--- src/rtl/hdc_mapper_pkg.sv ---
// Shared types and width helpers for the HDC sliding-window mapper.
package hdc_mapper_pkg;

   typedef enum logic [1:0] {
      MODE_PASS      = 2'd0,
      MODE_NGRAM     = 2'd1,
      MODE_SIGNATURE = 2'd2
   } mode_e;

   typedef enum logic {
      ST_ACCEPT = 1'b0,
      ST_EMIT   = 1'b1
   } state_e;

   // Width able to hold a window depth of 0..max_window.
   function automatic int unsigned win_w(input int unsigned max_window);
      return $clog2(max_window + 1);
   endfunction

   // Width able to index positions 0..max_window-1.
   function automatic int unsigned idx_w(input int unsigned max_window);
      return (max_window > 1) ? $clog2(max_window) : 1;
   endfunction

   // Reserved encoding 3 falls back to PASS.
   function automatic mode_e decode_mode(input logic [1:0] raw);
      case (raw)
         2'd1:    return MODE_NGRAM;
         2'd2:    return MODE_SIGNATURE;
         default: return MODE_PASS;
      endcase
   endfunction

endpackage

--- src/rtl/window_xor_reduce.sv ---
// XOR of the active window entries (index < win_i), excluding position k_i.
module window_xor_reduce
   import hdc_mapper_pkg::*;
#(
   parameter int unsigned VALUE_W    = 6,
   parameter int unsigned MAX_WINDOW = 12
) (
   input  logic [MAX_WINDOW*VALUE_W-1:0]   queue_i,
   input  logic [win_w(MAX_WINDOW)-1:0]    win_i,
   input  logic [idx_w(MAX_WINDOW)-1:0]    k_i,
   output logic [VALUE_W-1:0]              xor_o
);

   localparam int unsigned WIN_W = win_w(MAX_WINDOW);
   localparam int unsigned IDX_W = idx_w(MAX_WINDOW);

   always_comb begin
      xor_o = '0;
      for (int unsigned j = 0; j < MAX_WINDOW; j++) begin
         if ((WIN_W'(j) < win_i) && (IDX_W'(j) != k_i)) begin
            xor_o = xor_o ^ queue_i[j*VALUE_W +: VALUE_W];
         end
      end
   end

endmodule

--- src/rtl/window_mapper_v2.sv ---
// Sliding-window input mapper: buffers the last symbols and emits one window
// element per cycle with item-memory index, permutation shift and flags.
module window_mapper_v2
   import hdc_mapper_pkg::*;
#(
   parameter int unsigned VALUE_W    = 6,
   parameter int unsigned MAX_WINDOW = 12,
   parameter int unsigned SHIFT_W    = 11,
   parameter int unsigned STRIDE_W   = 4
) (
   input  logic                          clk_i,
   input  logic                          rst_i,
   input  logic                          clear_i,
   input  logic [1:0]                    mode_i,
   input  logic [win_w(MAX_WINDOW)-1:0]  window_size_i,
   input  logic [STRIDE_W-1:0]           stride_i,
   input  logic [SHIFT_W-1:0]            shift_in_i,
   input  logic                          in_valid_i,
   output logic                          in_ready_o,
   input  logic [VALUE_W-1:0]            in_value_i,
   output logic                          out_valid_o,
   input  logic                          out_ready_i,
   output logic [VALUE_W-1:0]            out_value_o,
   output logic [SHIFT_W-1:0]            out_shift_o,
   output logic                          out_zero_o,
   output logic                          out_last_o,
   output logic                          busy_o
);

   localparam int unsigned WIN_W = win_w(MAX_WINDOW);
   localparam int unsigned IDX_W = idx_w(MAX_WINDOW);

   state_e                            state_q, state_d;
   logic [MAX_WINDOW-1:0][VALUE_W-1:0] queue_q, queue_d;
   logic [WIN_W-1:0]                  fill_q, fill_d;
   logic [IDX_W-1:0]                  k_q, k_d;
   logic [STRIDE_W-1:0]               cnt_q, cnt_d;

   mode_e                             mode_q, mode_live, mode_eff;
   logic [WIN_W-1:0]                  win_q, win_live, win_eff;
   logic [STRIDE_W-1:0]               stride_q, stride_live, stride_eff;

   logic                              flush;
   logic                              capture;
   logic                              at_last;
   logic [VALUE_W-1:0]                xor_val;

   assign flush   = rst_i | clear_i;
   assign capture = (state_q == ST_ACCEPT) && (fill_q == '0);

   always_comb begin
      mode_live = decode_mode(mode_i);
      if (window_size_i == '0) begin
         win_live = WIN_W'(1);
      end else if (window_size_i > WIN_W'(MAX_WINDOW)) begin
         win_live = WIN_W'(MAX_WINDOW);
      end else begin
         win_live = window_size_i;
      end
      stride_live = (stride_i == '0) ? STRIDE_W'(1) : stride_i;
   end

   // While capture is open the live config is used directly, so the first
   // symbol after a clear already sees the new mode/W/stride.
   assign mode_eff   = capture ? mode_live   : mode_q;
   assign win_eff    = capture ? win_live    : win_q;
   assign stride_eff = capture ? stride_live : stride_q;

   window_xor_reduce #(
      .VALUE_W   (VALUE_W),
      .MAX_WINDOW(MAX_WINDOW)
   ) u_xor (
      .queue_i(queue_q),
      .win_i  (win_q),
      .k_i    (k_q),
      .xor_o  (xor_val)
   );

   always_ff @(posedge clk_i) begin
      if (flush) begin
         state_q  <= ST_ACCEPT;
         queue_q  <= '0;
         fill_q   <= '0;
         k_q      <= '0;
         cnt_q    <= '0;
         mode_q   <= MODE_PASS;
         win_q    <= WIN_W'(1);
         stride_q <= STRIDE_W'(1);
      end else begin
         state_q <= state_d;
         queue_q <= queue_d;
         fill_q  <= fill_d;
         k_q     <= k_d;
         cnt_q   <= cnt_d;
         if (capture) begin
            mode_q   <= mode_live;
            win_q    <= win_live;
            stride_q <= stride_live;
         end
      end
   end

   assign at_last = (WIN_W'(k_q) == (win_q - WIN_W'(1)));

   always_comb begin
      state_d     = state_q;
      queue_d     = queue_q;
      fill_d      = fill_q;
      k_d         = k_q;
      cnt_d       = cnt_q;
      in_ready_o  = 1'b0;
      out_valid_o = 1'b0;
      out_value_o = '0;
      out_shift_o = '0;
      out_zero_o  = 1'b0;
      out_last_o  = 1'b0;
      busy_o      = (state_q == ST_EMIT);

      if (mode_eff == MODE_PASS) begin
         in_ready_o  = out_ready_i & ~flush;
         out_valid_o = in_valid_i & ~flush;
         out_value_o = in_value_i;
         out_shift_o = shift_in_i;
         out_last_o  = 1'b1;
      end else begin
         unique case (state_q)
            ST_ACCEPT: begin
               in_ready_o = ~flush;
               if (in_valid_i) begin
                  queue_d[0] = in_value_i;
                  for (int unsigned i = 1; i < MAX_WINDOW; i++) begin
                     queue_d[i] = queue_q[i-1];
                  end
                  fill_d = (fill_q < win_eff) ? (fill_q + WIN_W'(1)) : win_eff;
                  if (cnt_q == (stride_eff - STRIDE_W'(1))) begin
                     cnt_d   = '0;
                     k_d     = '0;
                     state_d = ST_EMIT;
                  end else begin
                     cnt_d = cnt_q + STRIDE_W'(1);
                  end
               end
            end
            ST_EMIT: begin
               out_valid_o = 1'b1;
               out_value_o = queue_q[k_q];
               out_zero_o  = (WIN_W'(k_q) >= fill_q);
               out_last_o  = at_last;
               if (mode_q == MODE_SIGNATURE) begin
                  out_shift_o = SHIFT_W'(k_q) + SHIFT_W'(xor_val);
               end else begin
                  out_shift_o = SHIFT_W'(k_q);
               end
               if (out_ready_i) begin
                  if (at_last) begin
                     state_d = ST_ACCEPT;
                  end else begin
                     k_d = k_q + IDX_W'(1);
                  end
               end
            end
         endcase
      end
   end

endmodule

--- config.mk ---
export PLATFORM = asap7
export DESIGN_NAME = window_mapper_v2
export DESIGN_NICKNAME = d
export VERILOG_FILES = /design/src/rtl/hdc_mapper_pkg.sv /design/src/rtl/window_xor_reduce.sv /design/src/rtl/window_mapper_v2.sv
export SDC_FILE = /design/constraint.sdc
export NUM_CORES = 1
export LEC_CHECK = 0
export CORE_MARGIN = 0.75
export CORE_UTILIZATION = 54
export CORNER = BC
export DETAILED_ROUTE_END_ITERATION = 7
export DONT_BUFFER_PORTS = 1
export PLACE_DENSITY = 0.72
export SLEW_MARGIN = 5
export SYNTH_ARGS = -nofsm -noshare
export SYNTH_HDL_FRONTEND = slang
export SYNTH_SLANG_ARGS = --single-unit
--- constraint.sdc ---
# times in ps, capacitances in fF
create_clock -name clk_i -period 920 [get_ports clk_i]
set_clock_uncertainty 10 [all_clocks]
set_input_delay 138 -clock clk_i [delete_from_list [all_inputs] [get_ports clk_i]]
set_output_delay 138 -clock clk_i [all_outputs]
set_load 2 [all_outputs]
==> Word level (Yosys, flattened, before mapping) <==
Cells that the tools add are included.
{ "word_totals": {"ram_bits": 0, "out_inout_bits": 22, "n_memories": 0, "regBits": 95, "latch_bits": 0, "romBits": 0} }
{ "op_classes": {"order_cmp": 16, "n_eq_ne": 20, "div": 0, "n_reduce_logical": 20, "add_sub_neg": 6, "multipliers": 0, "muxes": 46, "bitwise_logic": 17, "shifts": 0} }
{ "ops": {"columns": ["operator", "count"], "rows": [
  ["$mux 6", 15],
  ["$xor 6x6->6", 11],
  ["$mux 4", 11],
  ["$bmux 6 s4", 1],
  ["$lt 3x4->1 const A", 4],
  ["$lt 4x4->1 const A", 4],
  ["$ne 3x4->1 const A", 4],
  ["$ne 4x4->1 const A", 4],
  ["$mux 7", 2],
  ["$logic_and 1x1->1", 13],
  ["$add 4x1->4 const B", 3],
  ["$logic_not 4->1", 3],
  ["$mux 1", 12],
  ["$mux 11", 1],
  ["$eq 4x4->1", 2],
  ["$lt 1x4->1 const A", 2],
  ["$lt 2x4->1 const A", 2],
  ["$ne 2x4->1 const A", 2],
  ["$pmux 4 s2", 1],
  ["$sub 4x1->4 const B", 2],
  ["$add 4x6->7", 1],
  ["$ne 2x2->1 const B", 3],
  ["$lt 4x5->1 const B", 1],
  ["$reduce_and 5->1", 1],
  ["other kinds (16)", 20]
]} }

==> Longest topological paths before layout <==
Gate-level depths: netlist of the first run.
{ "depth": {"ltp_word": 29, "depth_mapped": 17, "depth_no_buf": 15} }

==> Modules after synthesis <==
From an unflattened synthesis of the first run, not the netlist that was laid out.
{ "hier_totals": {"cells_unflattened": 866, "area_unflattened_um2": 103.489} }
{ "modules_own_cells": {"columns": ["mod", "cells_each", "instances", "seq_area_each_um2", "area_each_um2"], "rows": [
  ["window_mapper_v2", 692, 1, 27.702, 82.304],
  ["window_xor_reduce", 174, 1, 0.000, 21.185]
]} }

==> Worst setup path after synthesis of the first run <==
No wires, ideal clock.
{ "synth_path": {"path_type": "register to output", "start": "reg k_q[1]", "end": "out out_shift_o[2]", "setup_slack_ps": 406.0, "required_ps": 772.0, "t_arrival_ps": 366.0, "path_stages_with_launch": 18, "cell_sequence": "DFFHQNx1 BUFx6f INVx3 AO32x1 BUFx6f NOR2x1 XNOR2x2 XNOR2x2 XNOR2x2 XNOR2x2 OR2x2 FAx1 FAx1 AND3x1 AO21x1 OR3x1 INVx1 AO21x1"} }
{ "synth_between": {"elab_chain_len": 29, "word_cells_on_any_way": 51, "cone_classes": "add/sub (1); eq/ne (11); mux (15); bitwise (11); reduce/logical (13)"} }
{ "synth_rtl": {"columns": ["item", "line_no", "source"], "rows": [
  ["start, declared", "window_mapper_v2.sv:36", "logic [IDX_W-1:0] k_q, k_d;"],
  ["start signal, assigned", "window_mapper_v2.sv:93", "k_q <= k_d;"],
  ["$reduce_bool 4->1", "window_xor_reduce.sv:20", "if ((WIN_W'(j) < win_i) && (IDX_W'(j) != k_i)) begin"],
  ["$logic_and 1x1->1", "window_xor_reduce.sv:20", null],
  ["$mux 6", "window_xor_reduce.sv:20", null],
  ["$xor 6x6->6", "window_xor_reduce.sv:21", "xor_o = xor_o ^ queue_i[j*VALUE_W +: VALUE_W];"],
  ["$mux 6", "window_xor_reduce.sv:20", null],
  ["$xor 6x6->6", "window_xor_reduce.sv:21", null],
  ["$mux 6", "window_xor_reduce.sv:20", null],
  ["$xor 6x6->6", "window_xor_reduce.sv:21", null],
  ["(+13 left out)", null, null],
  ["$xor 6x6->6", "window_xor_reduce.sv:21", null],
  ["$mux 6", "window_xor_reduce.sv:20", null],
  ["$xor 6x6->6", "window_xor_reduce.sv:21", null],
  ["$mux 6", "window_xor_reduce.sv:20", null],
  ["$add 4x6->7 (*)", "window_mapper_v2.sv:150", "out_shift_o = SHIFT_W'(k_q) + SHIFT_W'(xor_val);"],
  ["$mux 7 (*)", "window_mapper_v2.sv:149", "if (mode_q == MODE_SIGNATURE) begin"],
  ["$mux 7 (*)", "window_mapper_v2.sv:126", "unique case (state_q)"],
  ["$mux 11 (*)", "window_mapper_v2.sv:119", "if (mode_eff == MODE_PASS) begin"],
  ["end, declared", "window_mapper_v2.sv:24", "output logic [SHIFT_W-1:0] out_shift_o,"]
]} }
Mark *: on every way between the ends. The rest lies on a longest branch, timed or not.

==> Worst setup path after layout of the first run <==
{ "layout_path": {"start": "reg k_q[0]", "end": "out out_shift_o[2]"} }
Same word-level chain as after synthesis.

==> results of run 1 <==
[cell usage in the layout, fill, tap and decap left out, types with 4 or more instances in the layout]
cell,synthesis,layout
OA211x2,108,108
NAND2x1,103,103
DFFHQNx1,95,94
INVx1,71,71
XNOR2x2,59,59
NOR2x1,56,56
AO21x1,43,43
OR3x1,40,39
OR2x2,32,32
AND2x2,26,26
AND3x1,14,14
AO32x1,14,14
XNOR2x1,11,11
OAI21x1,9,9
BUFx4,0,9
AND4x1,8,8
OA21x2,8,8
XOR2x2,7,7
AO22x1,6,6
MAJx2,5,5
NOR2x2,4,4
BUFx3,7,4
[state kept, by name, indices dropped and copies added, names as in the netlist]
name and cells:
k_q 4, mode_q 2, win_q 4, cnt_q 4, stride_q 4, busy_o 1
queue_q 72, fill_q 4
[layout make-up]
type	instances	area [um^2]	share of cell area, %
multi-input combinational	580	63.1	63.4
sequential	95	27.7	27.9
inverter	75	3.40	3.41
tap	98	2.86	2.87
clock buffer	12	1.71	1.71
clock inverter	4	0.394	0.396
timing repair buffer	4	0.350	0.352
[where the power goes]
group	switching, mW	internal (mW)
Sequential	0.0105	0.166
Clock	0.0591	0.0513
Combinational	0.0479	0.0422
[worst register-to-register path, delay by kind of cell (launching register included)]
kind	cells	stage delay (ps)
AND/OR/NAND/NOR	4	233
buffers and inverters	2	126
AO/OA/AOI/OAI	2	80
flip-flops	1	71
[through the flow]
step                      setup slack (ps)  instances  instance area, um^2  util (%)
after CTS                              211        868                 99.5      55.7
after detailed placement               269        852                 97.4      54.5
final                                  207        868                 99.5      55.7
after global placement                 275        852                 97.4      54.5
after global routing                   190        868                 99.5      55.7
after floorplan                        406        813                 99.3         -
[cell families (layout without fill, tap and decap cells)]
kind of cell	after synthesis	count (layout)	share of synthesized area, %
AOI/OAI and AO/OA	200	200	22.7
xor gates and xnor gates	79	79	13.0
adders and majority gates	7	7	1.07
buffers and inverters	138	95	8.56
DFF	95	95	27.9
and+or+nand+nor	294	294	26.8
[routing by layer]
| layer | GRT usage (%) | vias to the layer above | part of all wire, % |
|---|---|---|---|
| M5 | 3.50 | 0 | 3.8 |
| M3 | 22.2 | 463 | 48 |
| M1 | - | 2632 | - |
| M6 | 0 | 0 | 0 |
| M7 | 0 | - | 0 |
| M4 | 2.44 | 83 | 9.5 |
| M2 | 26.3 | 3802 | 38 |
[worst max-delay path by stage]
| stage | start | to | slack, ps | cells past startpoint |
|---|---|---|---|---|
| 6_report | k_q[0]$_SDFFE_PP0P_ | out_shift_o[2] | 207 | 15 |
| 5_1_grt | k_q[0]$_SDFFE_PP0P_ | out_shift_o[2] | 190 | 15 |
| 4_1_cts | k_q[0]$_SDFFE_PP0P_ | out_shift_o[2] | 211 | 15 |
| 3_5_place_dp | k_q[0]$_SDFFE_PP0P_ | out_shift_o[2] | 269 | 15 |
| 3_3_place_gp | k_q[0]$_SDFFE_PP0P_ | out_shift_o[2] | 275 | 15 |
| 2_1_floorplan | k_q[1]$_SDFFE_PP0P_ | out_shift_o[2] | 406 | 17 |
==> impl_metrics.yaml, run 1 <==
status:
  outcome: "complete, no violations"
detailed_routing:
  wl_m3_um: 999
  ant_nets: 0
  avgRoutedWirePerCell_um: 2.38
  drt-m2-wl_um: 794
  route.vias.total: 6980
  route.detailed.drc: 0
  vias_per_cell: 8.04
  first_iter_violations: 279
  route.m4.wl_um: 196
  wirelength_um: 2070
  first_pass_iters: 4
sta:
  finalCritPeriodShare_pct: 77.5
  setup_violations: 0
  finalHoldViolations: 0
  fmax_mhz: 1400
  rsz0062_at_grt: "no"
  holdWs_ps: 40.2
  fin_crit_ps: 713
  slew_violations: 0
  setup_tns_ps: 0
  worst_pin_slew_ps: 200
  max_slew_margin_pct: 37.6
clocking:
  clock-root-buffer: "BUFx4"
  cts_made_buffers: 9
  cts_setup_buffers: 0
  cts_tree: "built"
  ctsHoldBuffers: 0
  post_cts_resized: 0
  cts.htree.levels: 3
  insertion_delay_ps: 52
  cts_max_path_buffers: 2
  clock-sinks: 95
  cts.clk_slew.worst_paths_ps: 23
setup_path:
  reg2reg_depth: 8
  required_ps: 772
  cp_slowest_cell: "DFFHQNx1"
  path_cells: "INVx2 -> AO32x1 -> NOR2x1 -> XNOR2x2 -> XNOR2x2 -> XNOR2x2 -> XNOR2x2 -> OR2x2 -> FAx1 -> FAx1 -> AND3x1 -> AO21x1 -> OR3x1 -> INVx1 -> AO21x1"
  cp-end-kind: "output pin"
  worst_ep_arrival_time_ps: 565
  slowest_delay_ps: 109
  crit_type: "flip-flop to output pin"
  r2r-start: "busy_o$_SDFFE_PP0N_"
  critPathMaxFanout: 36
  reg2reg_slack_ps: 398
  cp_num_buf_inv: 2
  crit_top_cell: "XNOR2x2"
  crit_family: "flip-flops"
  critPathLaunchType: "flip-flop"
  r2r_end: "queue_q[0]$_SDFFE_PP0P_"
synth:
  yosysMostFrequentCell: "OA211x2"
  synth.area.top_cells: "DFFHQNx1 28%, OA211x2 13%, XNOR2x2 9.5%"
  synth_commonest_cells: "108 x OA211x2, 103 x NAND2x1, 95 x DFFHQNx1"
  yosysSeqAreaShare_pct: 27.9
  netlist_area_um2: 99.3
  yosysWarnings: 1
  synth_fp_nets: 847
  synth_cells: 813
  syn_area_per_cell_um2: 0.122
  async_flop_share_pct: 0
  ys.flop_type: "DFFHQNx1"
  synth_top_area_share_pct: 27.9
  synth_cell_types: 43
  ys_ff_latch: 95
  synth_top_area_cell: "DFFHQNx1"
global_route:
  grt_max_degree: 92
  grt_pass1_wl_um: 3220
  grt_pass1_vias: 6315
  grt.total_usage_pct: 11.2
  gr-total-overflow: 0
power:
  irDropWorstVdd_mv: 1.06
  p_leak_nw: 69.0
  totalPowerFinal_uw: 377
  cellPowerDensity_nw_per_um2: 3790
layout:
  drive_above_1_share_pct: 36.9
  diodes: 0
  final_nets: 799
  fillers: 890
  syn_to_final_growth_pct: 0.235
placement:
  port_buffers: 0
  hpwl_um: 1460
  gp_congestion: 0.572
worst_hold_path:
  hold_class: "flip-flop to flip-flop"
  holdCritStartpoint: "stride_q[0]$_SDFF_PP1_"
  whs_path_depth: 2
  holdPathEnd: "stride_q[0]$_SDFF_PP1_"
floorplanning:
  dieArea_um2: 227
  rows: 49
  start_util_pct: 55.6
  coreArea_um2: 179
  num_io_pins: 54
  die_width_um: 15.1
  fp.dieH_um: 15.1
flow_run:
  max_cap_viol_count: 0
No activity file was read; power rests on OpenSTA's default activity.
==> run 2: changes to the inputs <==
--- a/config.mk
+++ b/config.mk
@@ -10,7 +10,7 @@
 export CORNER = BC
 export DETAILED_ROUTE_END_ITERATION = 7
 export DONT_BUFFER_PORTS = 1
-export PLACE_DENSITY = 0.72
+export PLACE_DENSITY = 0.74
 export SLEW_MARGIN = 5
 export SYNTH_ARGS = -nofsm -noshare
 export SYNTH_HDL_FRONTEND = slang
==> constraint.sdc (replaced) <==
# times in ps, capacitances in fF
create_clock -name clk_i -period 647 [get_ports clk_i]
set_clock_uncertainty 10 [all_clocks]
set_input_delay 97.05 -clock clk_i [delete_from_list [all_inputs] [get_ports clk_i]]
set_output_delay 97.05 -clock clk_i [all_outputs]
set_load 2 [all_outputs]
==> impl_metrics.yaml, run 2 (synthesis gave the netlist of run 1 again) <==
clocking:
  ctsHoldBuffers: 0
  post_cts_resized: 0
  cts.htree.levels: 3
  clock-root-buffer: "BUFx4"
  cts_tree: "built"
  insertion_delay_ps: 51
  clock-sinks: 95
  cts_setup_buffers: 0
  cts_max_path_buffers: 2
  cts.clk_slew.worst_paths_ps: 22
  cts_made_buffers: 9
sta:
  worst_pin_slew_ps: 232
  fin_crit_ps: 596
  max_slew_margin_pct: 27.6
  finalHoldViolations: 0
  finalCritPeriodShare_pct: 92.1
  fmax_mhz: 1680
  rsz0062_at_grt: "no"
  slew_violations: 0
  setup_tns_ps: 0
  holdWs_ps: 40.2
  setup_violations: 0
  setup_ws_ps: 51.2
power:
  switching_share_pct: 30.4
  seq_power_share_pct: 46.4
  totalPowerFinal_uw: 541
  pwr-share-clk_pct: 29.9
  p_leak_nw: 69.8
  combPwrFrac_pct: 23.7
  irDropWorstVdd_mv: 1.32
  p_sw_uw: 165
  cellPowerDensity_nw_per_um2: 5390
  internal-power_uw: 376
layout:
  multi_input_area_um2: 63.1
  final_cell_mix: "108 x OA211x2, 103 x NAND2x1, 94 x DFFHQNx1, 71 x INVx1, 59 x XNOR2x2"
  final_common_cell: "OA211x2"
  largest_reg_flops: 72
  final_util_pct: 56.1
  ff_latch_area_um2: 27.7
  top_register: "queue_q"
  drive_above_1_share_pct: 37.3
  fillers: 920
  syn_to_final_growth_pct: 0.969
  diodes: 0
  final_nets: 804
setup_path:
  critPathLaunchType: "flip-flop"
  crit_top_cell: "XNOR2x2"
  slowest_delay_ps: 65
  worst_ep_arrival_time_ps: 489
  cp_slowest_cell: "DFFHQNx1"
  path_cells: "BUFx3 -> AND2x4 -> AO32x1 -> NOR2x1 -> XNOR2x2 -> XNOR2x2 -> XNOR2x2 -> XNOR2x2 -> OR2x2 -> FAx1 -> FAx1 -> AND3x1 -> AO21x1 -> OR3x1 -> INVx1 -> AO21x1"
  required_ps: 540
  crit_type: "flip-flop to output pin"
  critPathMaxFanout: 9
  cp-end-kind: "output pin"
floorplanning:
  dieArea_um2: 227
  start_util_pct: 55.6
  fp.dieH_um: 15.1
  num_io_pins: 54
  die_width_um: 15.1
  rows: 49
  coreArea_um2: 179
detailed_routing:
  wirelength_um: 2030
  vias_per_cell: 8.04
  first_pass_iters: 4
  first_iter_violations: 208
  route.detailed.drc: 0
  ant_nets: 0
  avgRoutedWirePerCell_um: 2.32
  route.vias.total: 7016
status:
  outcome: "complete, no violations"
placement:
  port_buffers: 0
  hpwl_um: 1420
  gp_congestion: 0.596
  post-place-ws_ps: 111
global_route:
  grt_pass1_wl_um: 3140
  gr-total-overflow: 0
  grt_max_degree: 92
  grt_pass1_vias: 6238
  grt.total_usage_pct: 10.9
worst_hold_path:
  hold_class: "flip-flop to flip-flop"
flow_run:
  max_cap_viol_count: 0
-- run 2: path summary, 6_finish.rpt --
| check | startpoint | endpoint | slack (ps) | cells past startpoint |
|---|---|---|---|---|
| worst max-delay path | k_q[3]$_SDFFE_PP0P_ | out_shift_o[2] | 51 | 16 |
| worst min-delay path | stride_q[0]$_SDFF_PP1_ | stride_q[0]$_SDFF_PP1_ | 40 | 2 |
| worst max register to register | busy_o$_SDFFE_PP0N_ | queue_q[1]$_SDFFE_PP0P_ | 174 | 8 |
| worst min register to register | stride_q[0]$_SDFF_PP1_ | stride_q[0]$_SDFF_PP1_ | 40 | 2 |
-- run 2: final cells by class --
| class | instances | area share [%] |
|---|---|---|
| sequential | 95 | 27.7 |
| timing repair buffer | 9 | 0.785 |
| inverter | 75 | 3.39 |
| clock inverter | 4 | 0.567 |
| multi-input combinational | 580 | 62.9 |
| tap | 98 | 2.85 |
| clock buffer | 12 | 1.82 |
-- run 2: routing by layer --
layer  GRT usage [%]  share of wire (%)  up-vias  routed length [um]
M1                 -                  -     2645                   -
M2              24.9                 37     3826                 760
M3              22.1                 49      491                 992
M4              2.60                 10       54                 212
M5              3.24                3.1        0                  62
M6                 0                  0        0                   0
M7                 0                  0        -                   0
-- run 2: per-stage QoR --
| step | instances | cell area (um^2) |
|---|---|---|
| floorplan | 813 | 99.3 |
| global placement | 857 | 97.8 |
| detailed placement | 857 | 97.8 |
| CTS | 873 | 100 |
| global route | 873 | 100 |
| finish | 873 | 100 |
-- run 2: critical path, delay by kind of cell, from the launching register on --
family	cells	cell delay (ps)
adders and majority gates	2	64
DFF	1	65
xor gates and xnor gates	4	98
buffers and inverters	2	38
and+or+nand+nor	5	91
AOI/OAI and AO/OA	3	77
-- run 2: power by group through the flow --
stage	combinational (mW)	clock [mW]	sequential [mW]
6_report	0.128	0.161	0.251
5_1_grt	0.133	0.169	0.252
4_1_cts	0.126	0.163	0.251
3_5_place_dp	0.126	0	0.260
3_3_place_gp	0.124	0	0.260
2_1_floorplan	0.121	0	0.256
==> run 3: changes to the inputs <==
--- a/config.mk
+++ b/config.mk
@@ -5,7 +5,7 @@
 export SDC_FILE = /design/constraint.sdc
 export NUM_CORES = 1
 export LEC_CHECK = 0
-export CORE_MARGIN = 0.75
+export CORE_MARGIN = 2.5
 export CORE_UTILIZATION = 54
 export CORNER = BC
 export DETAILED_ROUTE_END_ITERATION = 7
==> impl_metrics.yaml, run 3 (synthesis gave the netlist of run 1 again) <==
status:
  outcome: "complete, no violations"
sta:
  setup_violations: 0
  setup_tns_ps: 0
  fmax_mhz: 1650
  finalHoldViolations: 0
  finalCritPeriodShare_pct: 93.8
  rsz0062_at_grt: "no"
  max_slew_margin_pct: 49.9
  fin_crit_ps: 607
  worst_pin_slew_ps: 160
  slew_violations: 0
setup_path:
  required_ps: 540
  critPathMaxFanout: 19
  cp-end-kind: "output pin"
  critPathLaunchType: "flip-flop"
  worst_ep_arrival_time_ps: 500
  crit_type: "flip-flop to output pin"
detailed_routing:
  route.vias.total: 6964
  vias_per_cell: 7.99
  ant_nets: 0
  first_pass_iters: 4
  first_iter_violations: 167
  wirelength_um: 2160
  route.detailed.drc: 0
  avgRoutedWirePerCell_um: 2.48
layout:
  fillers: 902
  diodes: 0
  top_register: "queue_q"
  drive_above_1_share_pct: 37.2
  final_nets: 803
  syn_to_final_growth_pct: 1.18
  final_cells: 872
  stdcell_area_um2: 100
  largest_reg_flops: 72
  final_cell_mix: "108 x OA211x2, 103 x NAND2x1, 94 x DFFHQNx1, 71 x INVx1, 59 x XNOR2x2"
  final_common_cell: "OA211x2"
floorplanning:
  coreArea_um2: 179
  fp.dieH_um: 18.6
  rows: 49
  dieArea_um2: 344
  die_width_um: 18.6
  num_io_pins: 54
  start_util_pct: 55.6
clocking:
  post_cts_resized: 0
  insertion_delay_ps: 51
  cts_setup_buffers: 0
  clock-sinks: 95
  cts_max_path_buffers: 2
  cts_tree: "built"
  cts.htree.levels: 3
  clock-root-buffer: "BUFx4"
  cts_made_buffers: 9
  cts.clk_slew.worst_paths_ps: 24
  ctsHoldBuffers: 0
global_route:
  grt_pass1_wl_um: 3320
  grt_pass1_vias: 6254
  gr-total-overflow: 0
  grt.total_usage_pct: 7.40
  grt_max_degree: 92
worst_hold_path:
  hold_class: "flip-flop to flip-flop"
placement:
  port_buffers: 0
  dp_cells: 856
  gp_congestion: 0.587
  place_area_um2: 97.8
  hpwl_um: 1530
power:
  irDropWorstVdd_mv: 1.32
  p_leak_nw: 70.1
  cellPowerDensity_nw_per_um2: 5490
flow_run:
  max_cap_viol_count: 0
==> run 3: critical path, cell delays in order (launching register included) <==
cell and delay, ps:
DFFHQNx1 87, AND2x4 36, AO32x1 47, NOR2x1 17, XNOR2x2 24, XNOR2x2 25
XNOR2x2 21, XNOR2x2 28, OR2x2 19, FAx1 24, FAx1 38, AND3x1 17
AO21x1 16, OR3x1 21, INVx1 7, AO21x1 15
==> run 3: through the flow <==
step                hold slack [ps]  power [mW]  util [%]  setup slack [ps]
floorplan                      36.6       0.377         -               174
global placement               39.2       0.384      54.8               105
detailed placement             39.6       0.385      54.8              99.4
CTS                            40.2       0.552      56.2              41.0
global route                   39.3       0.565      56.2              23.7
finish                         40.4       0.551      56.2              39.8
==> run 3: cell type report <==
cell class | count | area (um^2) | area share [%]
Inverter | 75 | 3.40 | 3.38
Tap cell | 98 | 2.86 | 2.85
Sequential cell | 95 | 27.7 | 27.6
Clock inverter | 3 | 0.525 | 0.523
Clock buffer | 13 | 2.10 | 2.09
Timing Repair Buffer | 8 | 0.758 | 0.755
Multi-Input combinational cell | 580 | 63.1 | 62.8
==> run 3: final timing paths <==
kind	start	to	slack, ps	cells after the start
min	stride_q[0]$_SDFF_PP1_	stride_q[0]$_SDFF_PP1_	40	2
min reg2reg	stride_q[0]$_SDFF_PP1_	stride_q[0]$_SDFF_PP1_	40	2
max	k_q[2]$_SDFFE_PP0P_	out_shift_o[2]	40	15
max reg2reg	busy_o$_SDFFE_PP0N_	queue_q[1]$_SDFFE_PP0P_	168	8
==> run 3: power by group <==
part	total [mW]	internal (mW)	leakage, nW	switching (mW)
combinational	0.127	0.0586	52.4	0.0679
sequential	0.251	0.236	15.6	0.0148
clock	0.174	0.0907	2.12	0.0830
==> run 3: layer usage <==
layer	global-route usage, %	share of wire (%)	wire, um
M3	14.9	49	1050
M6	0	0	0
M2	17.2	38	810
M7	0	0	0
M4	2.00	11	233
M5	1.71	2.9	63
